==> src/rtl/mem_dump_reader_pkg.sv <==
// ---------------------------------------------------------------------------
// mem_dump_reader_pkg
// Shared debug-unit definitions used by the memory dump reader and the
// CPU load/store path.
//   - STATE_W / ST_* : dump FSM state encoding (legacy-style localparams)
//   - MEM_SIZE_WORD  : data-memory access-size code for a 32-bit word
//   - BYTE_WIDTH     : width of one streamed byte
//   - CHKSUM_WIDTH   : width of the optional XOR checksum byte
// ---------------------------------------------------------------------------
package mem_dump_reader_pkg;

    localparam int STATE_W = 3;

    localparam logic [STATE_W-1:0] ST_IDLE   = 3'd0;
    localparam logic [STATE_W-1:0] ST_READ   = 3'd1;
    localparam logic [STATE_W-1:0] ST_WAIT   = 3'd2;
    localparam logic [STATE_W-1:0] ST_SEND   = 3'd3;
    localparam logic [STATE_W-1:0] ST_CHKSUM = 3'd4;
    localparam logic [STATE_W-1:0] ST_DONE   = 3'd5;

    localparam logic [1:0] MEM_SIZE_WORD = 2'b11;

    localparam int BYTE_WIDTH   = 8;
    localparam int CHKSUM_WIDTH = BYTE_WIDTH;

endpackage

==> src/rtl/mem_dump_reader_byte_serializer.sv <==
// ---------------------------------------------------------------------------
// mem_dump_reader_byte_serializer
// Holds one 32-bit memory word and presents it little-endian, one byte at a
// time, over a valid/ready handshake.
// Ports:
//   clk, i_rst_n      : clock, asynchronous active-low reset
//   i_load            : capture i_word and restart at byte 0
//   i_word            : word read from data memory
//   i_send            : the owning FSM is in its byte-sending state
//   i_tx_ready        : transmitter accepts the presented byte
//   o_tx_data         : currently presented byte
//   o_tx_valid        : byte valid (follows i_send, never i_tx_ready)
//   o_last_accepted   : byte 3 of the word was just accepted
// ---------------------------------------------------------------------------
module mem_dump_reader_byte_serializer
    import mem_dump_reader_pkg::*;
(
    input  logic                  clk,
    input  logic                  i_rst_n,
    input  logic                  i_load,
    input  logic [31:0]           i_word,
    input  logic                  i_send,
    input  logic                  i_tx_ready,
    output logic [BYTE_WIDTH-1:0] o_tx_data,
    output logic                  o_tx_valid,
    output logic                  o_last_accepted
);

    logic [31:0] word_q, word_d;
    logic [1:0]  byte_idx_q, byte_idx_d;
    logic        accept;

    assign accept          = i_send & i_tx_ready;
    assign o_tx_valid      = i_send;
    assign o_last_accepted = accept & (byte_idx_q == 2'd3);

    // Byte select straight from registers, so the data only moves when the
    // byte index advances on an accepted transfer.
    assign o_tx_data = word_q[{byte_idx_q, 3'b000} +: BYTE_WIDTH];

    // A new word restarts the byte index; otherwise each accepted byte steps
    // it, wrapping back to 0 after byte 3.
    always_comb begin
        word_d     = word_q;
        byte_idx_d = byte_idx_q;
        if (i_load) begin
            word_d     = i_word;
            byte_idx_d = 2'd0;
        end else if (accept) begin
            byte_idx_d = byte_idx_q + 2'd1;
        end
    end

    // Word and byte-index registers.
    always_ff @(posedge clk or negedge i_rst_n) begin
        if (!i_rst_n) begin
            word_q     <= 32'h0;
            byte_idx_q <= 2'd0;
        end else begin
            word_q     <= word_d;
            byte_idx_q <= byte_idx_d;
        end
    end

endmodule

==> src/rtl/mem_dump_reader.sv <==
// ---------------------------------------------------------------------------
// mem_dump_reader
// Debug-unit read initiator: walks a contiguous range of data memory one word
// at a time and streams each word little-endian, byte by byte, to the debug
// UART transmitter. Only the memory read port is driven.
// Optional feature macro: MEM_DUMP_CHECKSUM_EN appends an XOR checksum byte
// of everything transmitted before finishing.
// Parameters:
//   ADDR_WIDTH   : byte-address width of data memory
// Ports:
//   clk, i_rst_n : clock, asynchronous active-low reset
//   i_start      : one-cycle dump request, honoured only when idle
//   i_base_addr  : byte address of the first word (latched on start)
//   i_word_count : number of words to dump (latched on start)
//   o_mem_raddr  : memory read address (base + 4*index, wraps)
//   o_mem_size   : access size, always word
//   o_mem_ren    : memory read enable
//   i_mem_dout   : memory read data
//   o_tx_data    : byte to transmitter
//   o_tx_valid   : byte valid
//   i_tx_ready   : transmitter accepts byte
//   o_busy       : dump in progress
//   o_done       : one-cycle completion pulse
// ---------------------------------------------------------------------------
module mem_dump_reader
    import mem_dump_reader_pkg::*;
#(
    parameter int ADDR_WIDTH = 10
) (
    input  logic                  clk,
    input  logic                  i_rst_n,
    input  logic                  i_start,
    input  logic [ADDR_WIDTH-1:0] i_base_addr,
    input  logic [ADDR_WIDTH-2:0] i_word_count,
    output logic [ADDR_WIDTH-1:0] o_mem_raddr,
    output logic [1:0]            o_mem_size,
    output logic                  o_mem_ren,
    input  logic [31:0]           i_mem_dout,
    output logic [BYTE_WIDTH-1:0] o_tx_data,
    output logic                  o_tx_valid,
    input  logic                  i_tx_ready,
    output logic                  o_busy,
    output logic                  o_done
);

    // State entered once the last data byte has gone out.
`ifdef MEM_DUMP_CHECKSUM_EN
    localparam logic [STATE_W-1:0] ST_FINISH = ST_CHKSUM;
`else
    localparam logic [STATE_W-1:0] ST_FINISH = ST_DONE;
`endif

    localparam logic [ADDR_WIDTH-2:0] IDX_ONE = {{(ADDR_WIDTH-2){1'b0}}, 1'b1};

    logic [STATE_W-1:0]    state_q, state_d;
    logic [ADDR_WIDTH-1:0] base_q, base_d;
    logic [ADDR_WIDTH-2:0] count_q, count_d;
    logic [ADDR_WIDTH-2:0] index_q, index_d;
    logic [ADDR_WIDTH-2:0] index_next;

    logic                  ser_send;
    logic                  ser_load;
    logic                  ser_last;
    logic                  ser_valid;
    logic [BYTE_WIDTH-1:0] ser_data;

    assign index_next = index_q + IDX_ONE;
    assign ser_send   = (state_q == ST_SEND);
    assign ser_load   = (state_q == ST_WAIT);

    // The top index bit only contributes above bit ADDR_WIDTH-1 once shifted,
    // so dropping it gives the modulo-2^ADDR_WIDTH wrap for free.
    assign o_mem_raddr = base_q + {index_q[ADDR_WIDTH-3:0], 2'b00};
    assign o_mem_size  = MEM_SIZE_WORD;
    // Enable is held through WAIT because the memory gates its output with it.
    assign o_mem_ren   = (state_q == ST_READ) || (state_q == ST_WAIT);
    assign o_busy      = (state_q != ST_IDLE) && (state_q != ST_DONE);
    assign o_done      = (state_q == ST_DONE);

    mem_dump_reader_byte_serializer u_byte_serializer (
        .clk             (clk),
        .i_rst_n         (i_rst_n),
        .i_load          (ser_load),
        .i_word          (i_mem_dout),
        .i_send          (ser_send),
        .i_tx_ready      (i_tx_ready),
        .o_tx_data       (ser_data),
        .o_tx_valid      (ser_valid),
        .o_last_accepted (ser_last)
    );

`ifdef MEM_DUMP_CHECKSUM_EN
    logic [CHKSUM_WIDTH-1:0] chk_q, chk_d;

    // Running XOR of every accepted data byte, cleared on each start so a
    // zero-length dump reports 0x00.
    always_comb begin
        chk_d = chk_q;
        if ((state_q == ST_IDLE) && i_start) begin
            chk_d = '0;
        end else if (ser_send && i_tx_ready) begin
            chk_d = chk_q ^ ser_data;
        end
    end

    always_ff @(posedge clk or negedge i_rst_n) begin
        if (!i_rst_n) begin
            chk_q <= '0;
        end else begin
            chk_q <= chk_d;
        end
    end

    assign o_tx_data  = (state_q == ST_CHKSUM) ? chk_q : ser_data;
    assign o_tx_valid = ser_valid | (state_q == ST_CHKSUM);
`else
    assign o_tx_data  = ser_data;
    assign o_tx_valid = ser_valid;
`endif

    // Dump sequencing: one READ/WAIT pair per word, then SEND until the
    // serializer reports the word's last byte accepted.
    always_comb begin
        state_d = state_q;
        base_d  = base_q;
        count_d = count_q;
        index_d = index_q;
        case (state_q)
            ST_IDLE: begin
                if (i_start) begin
                    base_d  = i_base_addr;
                    count_d = i_word_count;
                    index_d = '0;
                    state_d = (i_word_count == '0) ? ST_FINISH : ST_READ;
                end
            end
            ST_READ: state_d = ST_WAIT;
            ST_WAIT: state_d = ST_SEND;
            ST_SEND: begin
                if (ser_last) begin
                    index_d = index_next;
                    state_d = (index_next == count_q) ? ST_FINISH : ST_READ;
                end
            end
`ifdef MEM_DUMP_CHECKSUM_EN
            ST_CHKSUM: begin
                if (i_tx_ready) begin
                    state_d = ST_DONE;
                end
            end
`endif
            ST_DONE: state_d = ST_IDLE;
            default: state_d = ST_IDLE;
        endcase
    end

    // FSM and dump-range registers.
    always_ff @(posedge clk or negedge i_rst_n) begin
        if (!i_rst_n) begin
            state_q <= ST_IDLE;
            base_q  <= '0;
            count_q <= '0;
            index_q <= '0;
        end else begin
            state_q <= state_d;
            base_q  <= base_d;
            count_q <= count_d;
            index_q <= index_d;
        end
    end

endmodule
==> config.mk <==
export PLATFORM = asap7
export DESIGN_NAME = mem_dump_reader
export DESIGN_NICKNAME = d
export VERILOG_FILES = /design/src/rtl/mem_dump_reader_pkg.sv /design/src/rtl/mem_dump_reader_byte_serializer.sv /design/src/rtl/mem_dump_reader.sv
export SDC_FILE = /design/constraint.sdc
export NUM_CORES = 1
export LEC_CHECK = 0
export ABC_CLOCK_PERIOD_IN_PS = 500
export CORE_MARGIN = 1
export CORE_UTILIZATION = 40
export CORNER = TC
export DETAILED_ROUTE_END_ITERATION = 12
export DONT_BUFFER_PORTS = 1
export GPL_TIMING_DRIVEN = 0
export SYNTH_ARGS = -nofsm -noshare
export SYNTH_HDL_FRONTEND = slang
export SYNTH_HIERARCHICAL = 1
export SYNTH_MINIMUM_KEEP_SIZE = 0
export SYNTH_SLANG_ARGS = --single-unit
==> constraint.sdc <==
# times in ps, capacitances in fF
create_clock -name clk -period 500 [get_ports clk]
set_clock_uncertainty 15 [all_clocks]
set_input_delay 25 -clock clk [delete_from_list [all_inputs] [get_ports clk]]
set_output_delay 25 -clock clk [all_outputs]
set_load 10 [all_outputs]
# [Word-level counts from Yosys, hierarchy flattened]
# Index checks and enable logic that the tools add are counted.
[totals] ff_bits=65 output_inout_bits=24 inputBits=55
[classes] n_eq_ne=9 add_sub_neg=3 shifts=1 bitwise_logic=2 n_reduce_logical=10 muxes=10
[ops] cell="$shiftx 32x6->8" count=1
[ops] cell="$mux 9" count=2
[ops] cell="$pmux 9 s2" count=1
[ops] cell="$mux 3" count=4
[ops] cell="$pmux 3 s4" count=1
[ops] cell="$add 10x10->10" count=1
[ops] cell="$add 9x1->9 const B" count=1
[ops] cell="$eq 9x9->1" count=1
[ops] cell="$logic_not 9->1" count=1
[ops] cell="$eq 3x2->1 const B" count=2
[ops] cell="$mux 2" count=2
[ops] cell="$ne 2x2->1 const B" count=2
[ops] cell="$reduce_and 2->1" count=2
[ops] cell="$reduce_bool 2->1" count=2
[ops] cell="$eq 3x1->1 const B" count=1
[ops] cell="$eq 3x3->1 const B" count=1
[ops] cell="$logic_not 3->1" count=1
[ops] cell="$ne 3x3->1 const B" count=1
[ops] cell="$reduce_and 3->1" count=1
[ops] cell="$reduce_bool 3->1" count=1
[ops] cell="$add 2x1->2 const B" count=1
[ops] cell="$and 1x1->1" count=2
[ops] cell="$eq 2x2->1 const B" count=1
[ops] cell="$logic_and 1x1->1" count=1
[ops] cell="$logic_or 1x1->1" count=1

# [Longest topological paths before layout]
# Gate-level depths: netlist (run 1).
[depth] word_depth=5 mapped_depth=10

# [Hierarchy]
# The synthesis (run 1) kept the hierarchy.
[by_module_without_submodules] mod="mem_dump_reader" instances=1 area_per_inst_um2=28.825 cells_each=201 seq_area_each_um2=11.751
[by_module_without_submodules] mod="mem_dump_reader_byte_serializer" instances=1 area_per_inst_um2=25.078 cells_each=176 seq_area_each_um2=12.889

# [Least setup slack after synthesis (run 1)]
# OpenSTA, ideal clock, no wires.
[synth_path] kind="reg-to-output" startpoint="register index_q[1]" endpoint="output port o_mem_raddr[7]" n_path_buf=1 stages_incl_launch_ff=6 arrival_ps=391.3 t_required_ps=460.0 setup_slack_ps=68.7 cell_sequence="DFFASRHQNx1 > BUFx6f > OA22x2 > OA22x2 > OA21x2 > FAx1"
[synth_via] elab_chain_len=1
[synth_lines] item="start: declaration" line_no="mem_dump_reader.sv:58" rtl="logic [ADDR_WIDTH-2:0] index_q, index_d;"
[synth_lines] item="start signal: assignment" line_no="mem_dump_reader.sv:168" rtl="index_q <= index_d;"
[synth_lines] item="$add 10x10->10" line_no="mem_dump_reader.sv:73" rtl="assign o_mem_raddr = base_q + {index_q[ADDR_WIDTH-3:0], 2'b00};"
[synth_lines] item="end: declaration" line_no="mem_dump_reader.sv:35" rtl="output logic [ADDR_WIDTH-1:0] o_mem_raddr,"
# No other way between the ends.

# [Final worst setup path (run 1)]
# Same ends and word-level chain as after synthesis.

==> results of run 1 <==
==> registers in the layout (all words and copies together), names as in the netlist <==
name	flops
u_byte_serializer/byte_idx_q	2
base_q	10
index_q	9
count_q	9
u_byte_serializer/word_q	32
state_q	3
==> cell usage after synthesis, types with 4 or more instances <==
cell type    number
AO21x1           76
DFFASRHQNx1      65
NOR2x1           50
INVx1            34
AND2x2           24
BUFx2            18
XNOR2x2          17
NAND2x1          12
AND3x1            9
OA211x2           8
OR3x1             6
XOR2x2            6
OA21x2            5
OAI21x1           5
OR2x2             5
AO21x2            4
BUFx3             4
==> final cells by class <==
class | count | area [sq um]
plain buffers | 26 | 2.55
clock buffers | 15 | 1.79
clock inverters | 1 | 0.0729
fillers | 695 | 54.8
inverters | 34 | 1.49
multi-input cells | 250 | 25.2
flip-flops and latches | 65 | 24.6
well taps | 84 | 2.45
tie cells | 67 | 2.93
repair buffers | 203 | 15.1
==> timing repair <==
action	CTS	global route
setup buffers	1	6
endpoints found under the hold margin	121	45
hold buffers	110	86
gates cloned	0	0
setup endpoints to repair	2	2
pin swaps	1	1
==> through the flow <==
stage,std cells,setup slack (ps)
after global placement,526,61.4
after global routing,745,0.273
final,745,12.8
after floorplan,442,68.7
after CTS,653,0.244
after detailed placement,526,61.3
==> path summary, 6_finish.rpt <==
| check | from | endpoint | slack [ps] | cells past startpoint |
|---|---|---|---|---|
| max | index_q[1]$_DFFE_PN0P_ | o_mem_raddr[7] | 13 | 5 |
| min | i_word_count[5] | count_q[5]$_DFFE_PN0P_ | 2 | 4 |
| max reg2reg | state_q[0]$_DFFE_PN0P_ | index_q[4]$_DFFE_PN0P_ | 101 | 10 |
| min reg2reg | index_q[8]$_DFFE_PN0P_ | index_q[8]$_DFFE_PN0P_ | 62 | 2 |
| max in group asynchronous | i_rst_n | u_byte_serializer/word_q[4]$_DFFE_PN0P_ | 405 | 5 |
| min in group asynchronous | i_rst_n | base_q[9]$_DFFE_PN0P_ | 21 | 5 |
==> cell families after synthesis <==
family | count (synthesis) | share of synthesized area
other | 2 | 0.00162
xor gates and xnor gates | 24 | 0.0717
and+or+nand+nor | 112 | 0.184
AOI/OAI and AO/OA | 108 | 0.193
DFF | 65 | 0.457
buffers and inverters | 60 | 0.0736
adders and majority gates | 6 | 0.0187
==> worst reg2reg max path, stage delays in order (launching register included) <==
cell and delay [ps]:
DFFASRHQNx1 86, NOR2x1 22, AND2x2 36, NAND2x1 19, OR3x1 35, INVx1 28
AND3x1 31, BUFx2 31, NOR2x1 33, AO21x1 29, AO32x1 30
==> routing by layer <==
metal,global-route usage,vias up
M5,0.0343,0
M7,0,-
M3,0.142,261
M6,0,0
M2,0.199,2416
M4,0.0245,58
M1,-,1714
==> power by group through the flow <==
stage	Clock, W	Sequential, W	Combinational (W)
6_report	0.000120	0.000309	0.000683
4_1_cts	0.000122	0.000310	0.000649
3_3_place_gp	0	0.000314	0.000554
5_1_grt	0.000127	0.000314	0.000711
3_5_place_dp	0	0.000315	0.000557
2_1_floorplan	0	0.000306	0.000519
==> metrics.txt, run 1 <==
share of cells above drive strength 1 0.484; Max Cap Viol 0; core box area 131 sq um; M2 wire length 494 microns; Worst EP required 460 ps; Flop pwr share 0.278; Tmin final 487 ps; fin util 0.582; crit path buf inv count 1; Vias/cell 5.97; Post-Syn Area per Cell 0.143 sq um; outcome completed; fmax 2050 MHz; DRT Pass-1 Iters 2; endpoint class of the critical path output pin; crit path cell chain BUFx6f -> OA22x2 -> OA22x2 -> OA21x2 -> FAx1; routed length on M3 577 microns; Critical Path AT 447 ps; area delta synth->final 41.4%; Rows 42; largest net degree at the start of global routing 66; Routed WL 1240 microns; post-synth top area share 0.457; NetSw 0.000482 W; fin area 76.2 sq um; IO buf count 0; Final Hold Slack 2.43 ps; Clock power frac 0.108; Max stage delay cell, worst path FAx1; total length of routed M4 wires 111 microns; wire per inst 1.66 microns; via count 4449; number of I/O pins 79; total gr overflow 0; gpl congestion 0.555; Antenna Nets Post-Route 0; ant diodes 0; initial DRC count 53; Comb pwr share 0.614; cell mode on critical path OA22x2; Post-DP Area 59.2 sq um; first-pass GRT wire length 1860 microns; Worst Hold Class input port to register; chip height 13.6 microns; most frequent cells in the layout 213 x BUFx2, 76 x AO21x1, 67 x TIEHIx1; async set-reset flop share out of synthesis 1.00; Worst VDD drop 4.98 mV; YS warnings 33; Root Buffer BUFx4; Clock Path Buffers 2; Synth cell types 32; LEAKAGE 56.4 nW; part of the cycle the worst path needs 0.974; Sw Share 0.434; Reg clk slew, reported paths 21 ps; max layer used M5; Worst-Skew Late Latency 62 ps; post-synth top area cell DFFASRHQNx1; Power Internal 0.000629 W; vias in the first global route 3872; final hold violation count 0; Die W 13.6 microns; CP Launch Type register; critical path class register to output pin; GRT Total Usage 0.0806; setup TNS 0 ps; largest fanout on the critical path 3; Critical Path Max Stage Delay 212 ps; synthesized cell area 53.9 sq um; largest cells by area after synthesis DFFASRHQNx1 46%, AO21x1 12%, NOR2x1 8.1%; Final Max Slew Viols 0; CTS HTree Levels 3; HPWL Detailed 802 microns; total die area 185 sq um; delay-heaviest family, CP adder cells; DRC Markers 0; # clock sinks 65; synthesized flop and latch total 65; most common cell after layout, fill and taps aside BUFx2; RSZ-0062 raised after global routing false; Starting Density 0.411; Worst-Margin Slew 126 ps; total power 0.00111 W; pwr/cell area 14600 nW/um^2; post-synthesis sequential area ratio 0.457; Max-slew headroom 0.607; CTS tree done; Post-Synthesis Cells 377; Final nets 714; Final Setup Violations 0; cts bufs inserted 9; Top FF cell, synth DFFASRHQNx1
(Power assumes the default switching activity.)
==> run 2: changes to the inputs <==
--- a/config.mk
+++ b/config.mk
@@ -6,11 +6,11 @@
 export NUM_CORES = 1
 export LEC_CHECK = 0
 export ABC_CLOCK_PERIOD_IN_PS = 500
+export BUFFER_PORTS_ARGS = -buffer_cell BUFx2_ASAP7_75t_R
 export CORE_MARGIN = 1
 export CORE_UTILIZATION = 40
 export CORNER = TC
 export DETAILED_ROUTE_END_ITERATION = 12
-export DONT_BUFFER_PORTS = 1
 export GPL_TIMING_DRIVEN = 0
 export SYNTH_ARGS = -nofsm -noshare
 export SYNTH_HDL_FRONTEND = slang
==> metrics.txt, run 2 (synthesized netlist as in run 1, its figures left out) <==
outcome completed; Vias/cell 5.90 (-1.3%); Root Buffer BUFx4; Final Max Slew Viols 0 (unchanged); via count 4505 (+1.3%); HPWL Detailed 814 microns (+1.5%); DRT Pass-1 Iters 4 (+2); LEAKAGE 56.7 nW (+0.59%); # clock sinks 65 (unchanged); number of instances in the placed design 602 (+14%); CTS HTree Levels 3 (unchanged); gpl congestion 0.546 (-1.6%); IO buf count 76 (+76); register area 24.6 sq um (unchanged); r2r setup slk 103 ps (+2 ps); DRC Markers 0 (unchanged); final hold violation count 0 (unchanged); GRT Total Usage 0.0828 (+0.00219); Reg clk slew, reported paths 20 ps (about the same); Top Registers u_byte_serializer/word_q: 32 flops, base_q: 10 flops; fin area 77.7 sq um (+2.0%); Final Setup Violations 0 (unchanged); final worst slack 77.2 ps (+64.4 ps); Reg-to-Reg Start state_q[0]$_DFFE_PN0P_; non-filler instance count after layout 764 (+2.6%); Worst EP required 460 ps (about the same); initial DRC count 81 (+53%); Worst Hold Class input port to register; largest net degree at the start of global routing 66 (unchanged); R2R depth 10 (unchanged); part of the cycle the worst path needs 0.846 (-0.129); hold depth 5 (+1); CTS tree done; Worst-Margin Slew 76.1 ps (-49.8 ps); ant diodes 0 (unchanged); number of flip-flops in the largest register 32 (unchanged); fillcell total 705 (+1.4%); Post-DP Area 64.7 sq um (+9.4%); Critical Path AT 383 ps (-64 ps); Routed WL 1190 microns (-3.8%); first-pass GRT wire length 1930 microns (+3.7%); Post-CTS Setup Repair Bufs 0 (-1); Resized cells post-CTS 0; pwr/cell area 14200 nW/um^2 (-2.8%); CTS Hold Bufs 124 (+13%); total gr overflow 0 (unchanged); most frequent cells in the layout 240 x BUFx2, 76 x AO21x1, 67 x TIEHIx1; endpoint class of the critical path output pin; area of the multi-input gates 25.2 sq um (unchanged); Reg-to-Reg End index_q[4]$_DFFE_PN0P_; Max-slew headroom 0.762 (+0.156); number of I/O pins 79 (unchanged); fmax 2370 MHz (+15%); Rows 42 (unchanged); vias in the first global route 4323 (+12%); chip height 13.6 microns (unchanged); cts bufs inserted 9 (unchanged); Place WS 107 ps (+45.7 ps); largest fanout on the critical path 9 (+6); Top reg by flops u_byte_serializer/word_q; share of cells above drive strength 1 0.499 (+0.0144); Tmin final 423 ps (-64.4 ps); total power 0.00110 W (-0.94%); worst hold start i_word_count[6]; Worst-Skew Late Latency 62 ps (about the same); Die W 13.6 microns (unchanged); Clock Path Buffers 2 (unchanged); area delta synth->final 44.2%; Min-Delay Endpoint state_q[2]$_DFFE_PN0P_; Final nets 733 (+2.7%); total die area 185 sq um (unchanged); Worst VDD drop 5.50 mV (+10%); Max Cap Viol 0 (unchanged); setup TNS 0 ps (unchanged); most common cell after layout, fill and taps aside BUFx2; core box area 131 sq um (unchanged); Starting Density 0.411 (unchanged); CP Launch Type register; RSZ-0062 raised after global routing false; critical path class register to output pin; wire per inst 1.56 microns (-6.2%); Antenna Nets Post-Route 0 (unchanged)
run 2: cell types whose count changed in the layout (fill, tap and decap cells not counted):
cell	before	now
BUFx8	5	4
BUFx10	1	0
BUFx16f	0	2
BUFx3	11	4
BUFx2	213	240
INVx3	1	0
BUFx6f	3	2
INVx4	0	1
run 2: worst max path at each step:
stage                            from                     end  slack (ps)  cells after the start
2_1_floorplan  index_q[1]$_DFFE_PN0P_          o_mem_raddr[7]          69                      5
3_3_place_gp   state_q[0]$_DFFE_PN0P_  index_q[4]$_DFFE_PN0P_         108                     10
3_5_place_dp   state_q[0]$_DFFE_PN0P_  index_q[4]$_DFFE_PN0P_         107                     10
4_1_cts        index_q[1]$_DFFE_PN0P_          o_mem_raddr[8]          74                      8
5_1_grt        index_q[0]$_DFFE_PN0P_          o_mem_raddr[8]          64                      8
6_report       index_q[1]$_DFFE_PN0P_          o_mem_raddr[8]          77                      8
run 2: power breakdown:
part	internal, W	switching [W]
combinational	0.000315	0.000358
sequential	0.000245	0.0000652
clock	0.0000636	0.0000533
run 2: per-stage QoR:
stage | util | hold WS (ps)
6_report | 0.593 | 7.36
5_1_grt | 0.593 | 2.97
4_1_cts | 0.577 | -19.9
3_5_place_dp | 0.494 | 33.7
3_3_place_gp | 0.494 | 33.8
2_1_floorplan | - | -11.2
run 2: final cells by class:
| cell class | count | area share |
|---|---|---|
| well taps | 84 | 0.0315 |
| plain buffers | 26 | 0.0319 |
| flip-flops and latches | 65 | 0.317 |
| inverters | 34 | 0.0191 |
| tie cells | 67 | 0.0377 |
| multi-input cells | 250 | 0.324 |
| repair buffers | 222 | 0.215 |
| clock inverters | 1 | 0.00113 |
| clock buffers | 15 | 0.0227 |
run 2: routing by layer:
layer	GRT usage	up-vias	routed length (microns)
M7	0	-	0
M6	0	0	0
M5	0.0363	0	53
M4	0.0247	56	110
M3	0.158	260	565
M2	0.190	2437	460
M1	-	1752	-
run 2: worst max-delay path: stages (launching register included):
cell	delay [ps]
DFFASRHQNx1	74
BUFx6f	31
OA22x2	27
OA22x2	27
OA21x2	30
FAx1	25
XNOR2x2	42
XNOR2x2	28
BUFx2	36
==> run 3: changes to the inputs <==
--- a/config.mk
+++ b/config.mk
@@ -5,7 +5,7 @@
 export SDC_FILE = /design/constraint.sdc
 export NUM_CORES = 1
 export LEC_CHECK = 0
-export ABC_CLOCK_PERIOD_IN_PS = 500
+export ABC_CLOCK_PERIOD_IN_PS = 444
 export BUFFER_PORTS_ARGS = -buffer_cell BUFx2_ASAP7_75t_R
 export CORE_MARGIN = 1
 export CORE_UTILIZATION = 40
==> constraint.sdc (replaced) <==
# times in ps, capacitances in fF
create_clock -name clk -period 444 [get_ports clk]
set_clock_uncertainty 15 [all_clocks]
set_input_delay 22.2 -clock clk [delete_from_list [all_inputs] [get_ports clk]]
set_output_delay 22.2 -clock clk [all_outputs]
set_load 10 [all_outputs]
==> metrics.txt, run 3 (synthesized netlist as in run 1, its figures left out) <==
Worst-Margin Slew 76.2 ps (+0.179 ps); CP Launch Type register; Tmin final 420 ps; HPWL Detailed 814 microns (unchanged); Resized cells post-CTS 0 (unchanged); first-pass GRT wire length 1930 microns (+0.10%); Reg-to-Reg End index_q[4]$_DFFE_PN0P_; total die area 185 sq um (unchanged); Reg clk slew, reported paths 20 ps (about the same); Top Registers u_byte_serializer/word_q: 32 flops, base_q: 10 flops; Routed WL 1190 microns (-0.17%); DRC Markers 0 (unchanged); share of cells above drive strength 1 0.499 (+0.000736); Post-DP Area 64.7 sq um (unchanged); Rows 42 (unchanged); chip height 13.6 microns (unchanged); DRT Pass-1 Iters 4 (unchanged); routed length on M3 565 microns (unchanged); worst hold start i_word_count[6]; largest fanout on the critical path 9 (unchanged); Die W 13.6 microns (unchanged); CTS tree done; Worst VDD drop 6.19 mV (+13%); endpoint class of the critical path output pin; via count 4495 (-0.22%); total gr overflow 0 (unchanged); most frequent cells in the layout 241 x BUFx2, 76 x AO21x1, 67 x TIEHIx1; CTS HTree Levels 3 (unchanged); Max Cap Viol 0 (unchanged); Starting Density 0.411 (unchanged); fin area 77.8 sq um (about the same); outcome completed; IO buf count 76 (unchanged); Top reg by flops u_byte_serializer/word_q; vias in the first global route 4324 (+0.023%); final hold violation count 0 (unchanged); Worst EP required 407 ps (-53 ps); Worst Hold Class input port to register; r2r setup slk 49 ps (-54 ps); Final Setup Violations 0 (unchanged); Final Max Slew Viols 0 (unchanged); part of the cycle the worst path needs 0.946; Min-Delay Endpoint state_q[2]$_DFFE_PN0P_; largest net degree at the start of global routing 66 (unchanged); cts bufs inserted 9 (unchanged); setup TNS 0 ps (unchanged); Root Buffer BUFx4; # clock sinks 65 (unchanged); Clock Path Buffers 2 (unchanged); critical path class register to output pin; hold depth 5 (unchanged); M2 wire length 461 microns (+0.22%); gpl congestion 0.546 (unchanged); number of I/O pins 79 (unchanged); Antenna Nets Post-Route 0 (unchanged); Final nets 734 (+0.14%); number of flip-flops in the largest register 32 (unchanged); Reg-to-Reg Start state_q[0]$_DFFE_PN0P_; RSZ-0062 raised after global routing false; initial DRC count 79 (-2.5%); fmax 2380 MHz; Critical Path AT 383 ps (about the same); GRT Total Usage 0.0828 (about the same); most common cell after layout, fill and taps aside BUFx2; Worst-Skew Late Latency 62 ps (about the same); wire per inst 1.55 microns (-0.30%); ant diodes 0 (unchanged); LEAKAGE 56.8 nW (+0.12%); Vias/cell 5.88 (-0.35%); R2R depth 10 (unchanged); Max-slew headroom 0.762 (about the same); area delta synth->final 44.3% (about the same); pwr/cell area 16000 nW/um^2 (+13%); worst setup path start index_q[1]$_DFFE_PN0P_; total length of routed M4 wires 107 microns (-2.7%); core box area 131 sq um (unchanged); Post-CTS Setup Repair Bufs 0 (unchanged)
[run 3: cell types whose count changed in the layout (fill, tap and decap cells not counted)]
| cell | change |
|---|---|
| BUFx2 | +1 |
[run 3: cell type report]
cell class / count / area, sq um
tie cells: 67 / 2.93
fillers: 699 / 53.2
inverters: 34 / 1.49
flip-flops and latches: 65 / 24.6
plain buffers: 26 / 2.48
clock inverters: 1 / 0.0875
well taps: 84 / 2.45
clock buffers: 15 / 1.76
multi-input cells: 250 / 25.2
repair buffers: 223 / 16.8
[run 3: critical path, cell delays in order, from the launching register on]
cell and delay [ps]:
DFFASRHQNx1 74, BUFx6f 31, OA22x2 27, OA22x2 27
OA21x2 30, FAx1 25, XNOR2x2 42, XNOR2x2 28
BUFx2 36
[run 3: how the worst max path moves through the flow]
stage / endpoint / slack, ps
floorplan: o_mem_raddr[7] / 15
global placement: index_q[4]$_DFFE_PN0P_ / 52
detailed placement: index_q[4]$_DFFE_PN0P_ / 51
CTS: o_mem_raddr[8] / 20
global route: o_mem_raddr[8] / 11
finish: o_mem_raddr[8] / 24
[run 3: per-stage QoR]
stage	total power [W]	worst slack (ps)	utilization	instances	hold WS [ps]
floorplan	0.000929	15.5	-	442	-14.0
global placement	0.00103	51.6	0.494	602	31.0
detailed placement	0.00104	51.0	0.494	602	30.9
CTS	0.00124	20.4	0.578	743	-22.7
global route	0.00129	11.3	0.594	765	0.175
finish	0.00124	23.8	0.594	765	4.49
[run 3: power breakdown]
group / total [W] / internal [W] / switching, W
combinational: 0.000760 / 0.000356 / 0.000404
clock: 0.000132 / 0.0000716 / 0.0000599
sequential: 0.000350 / 0.000276 / 0.0000735
[run 3: timing repair]
action,CTS,global route
setup endpoints to repair,0,0
endpoints found under the hold margin,56,75
hold buffers,125,20
[run 3: metal layers]
| layer | global-route usage | part of all wire | up-vias |
|---|---|---|---|
| M4 | 0.0247 | 0.090 | 57 |
| M2 | 0.190 | 0.39 | 2435 |
| M1 | - | - | 1754 |
| M6 | 0 | 0 | 0 |
| M7 | 0 | 0 | - |
| M3 | 0.158 | 0.48 | 249 |
| M5 | 0.0363 | 0.045 | 0 |
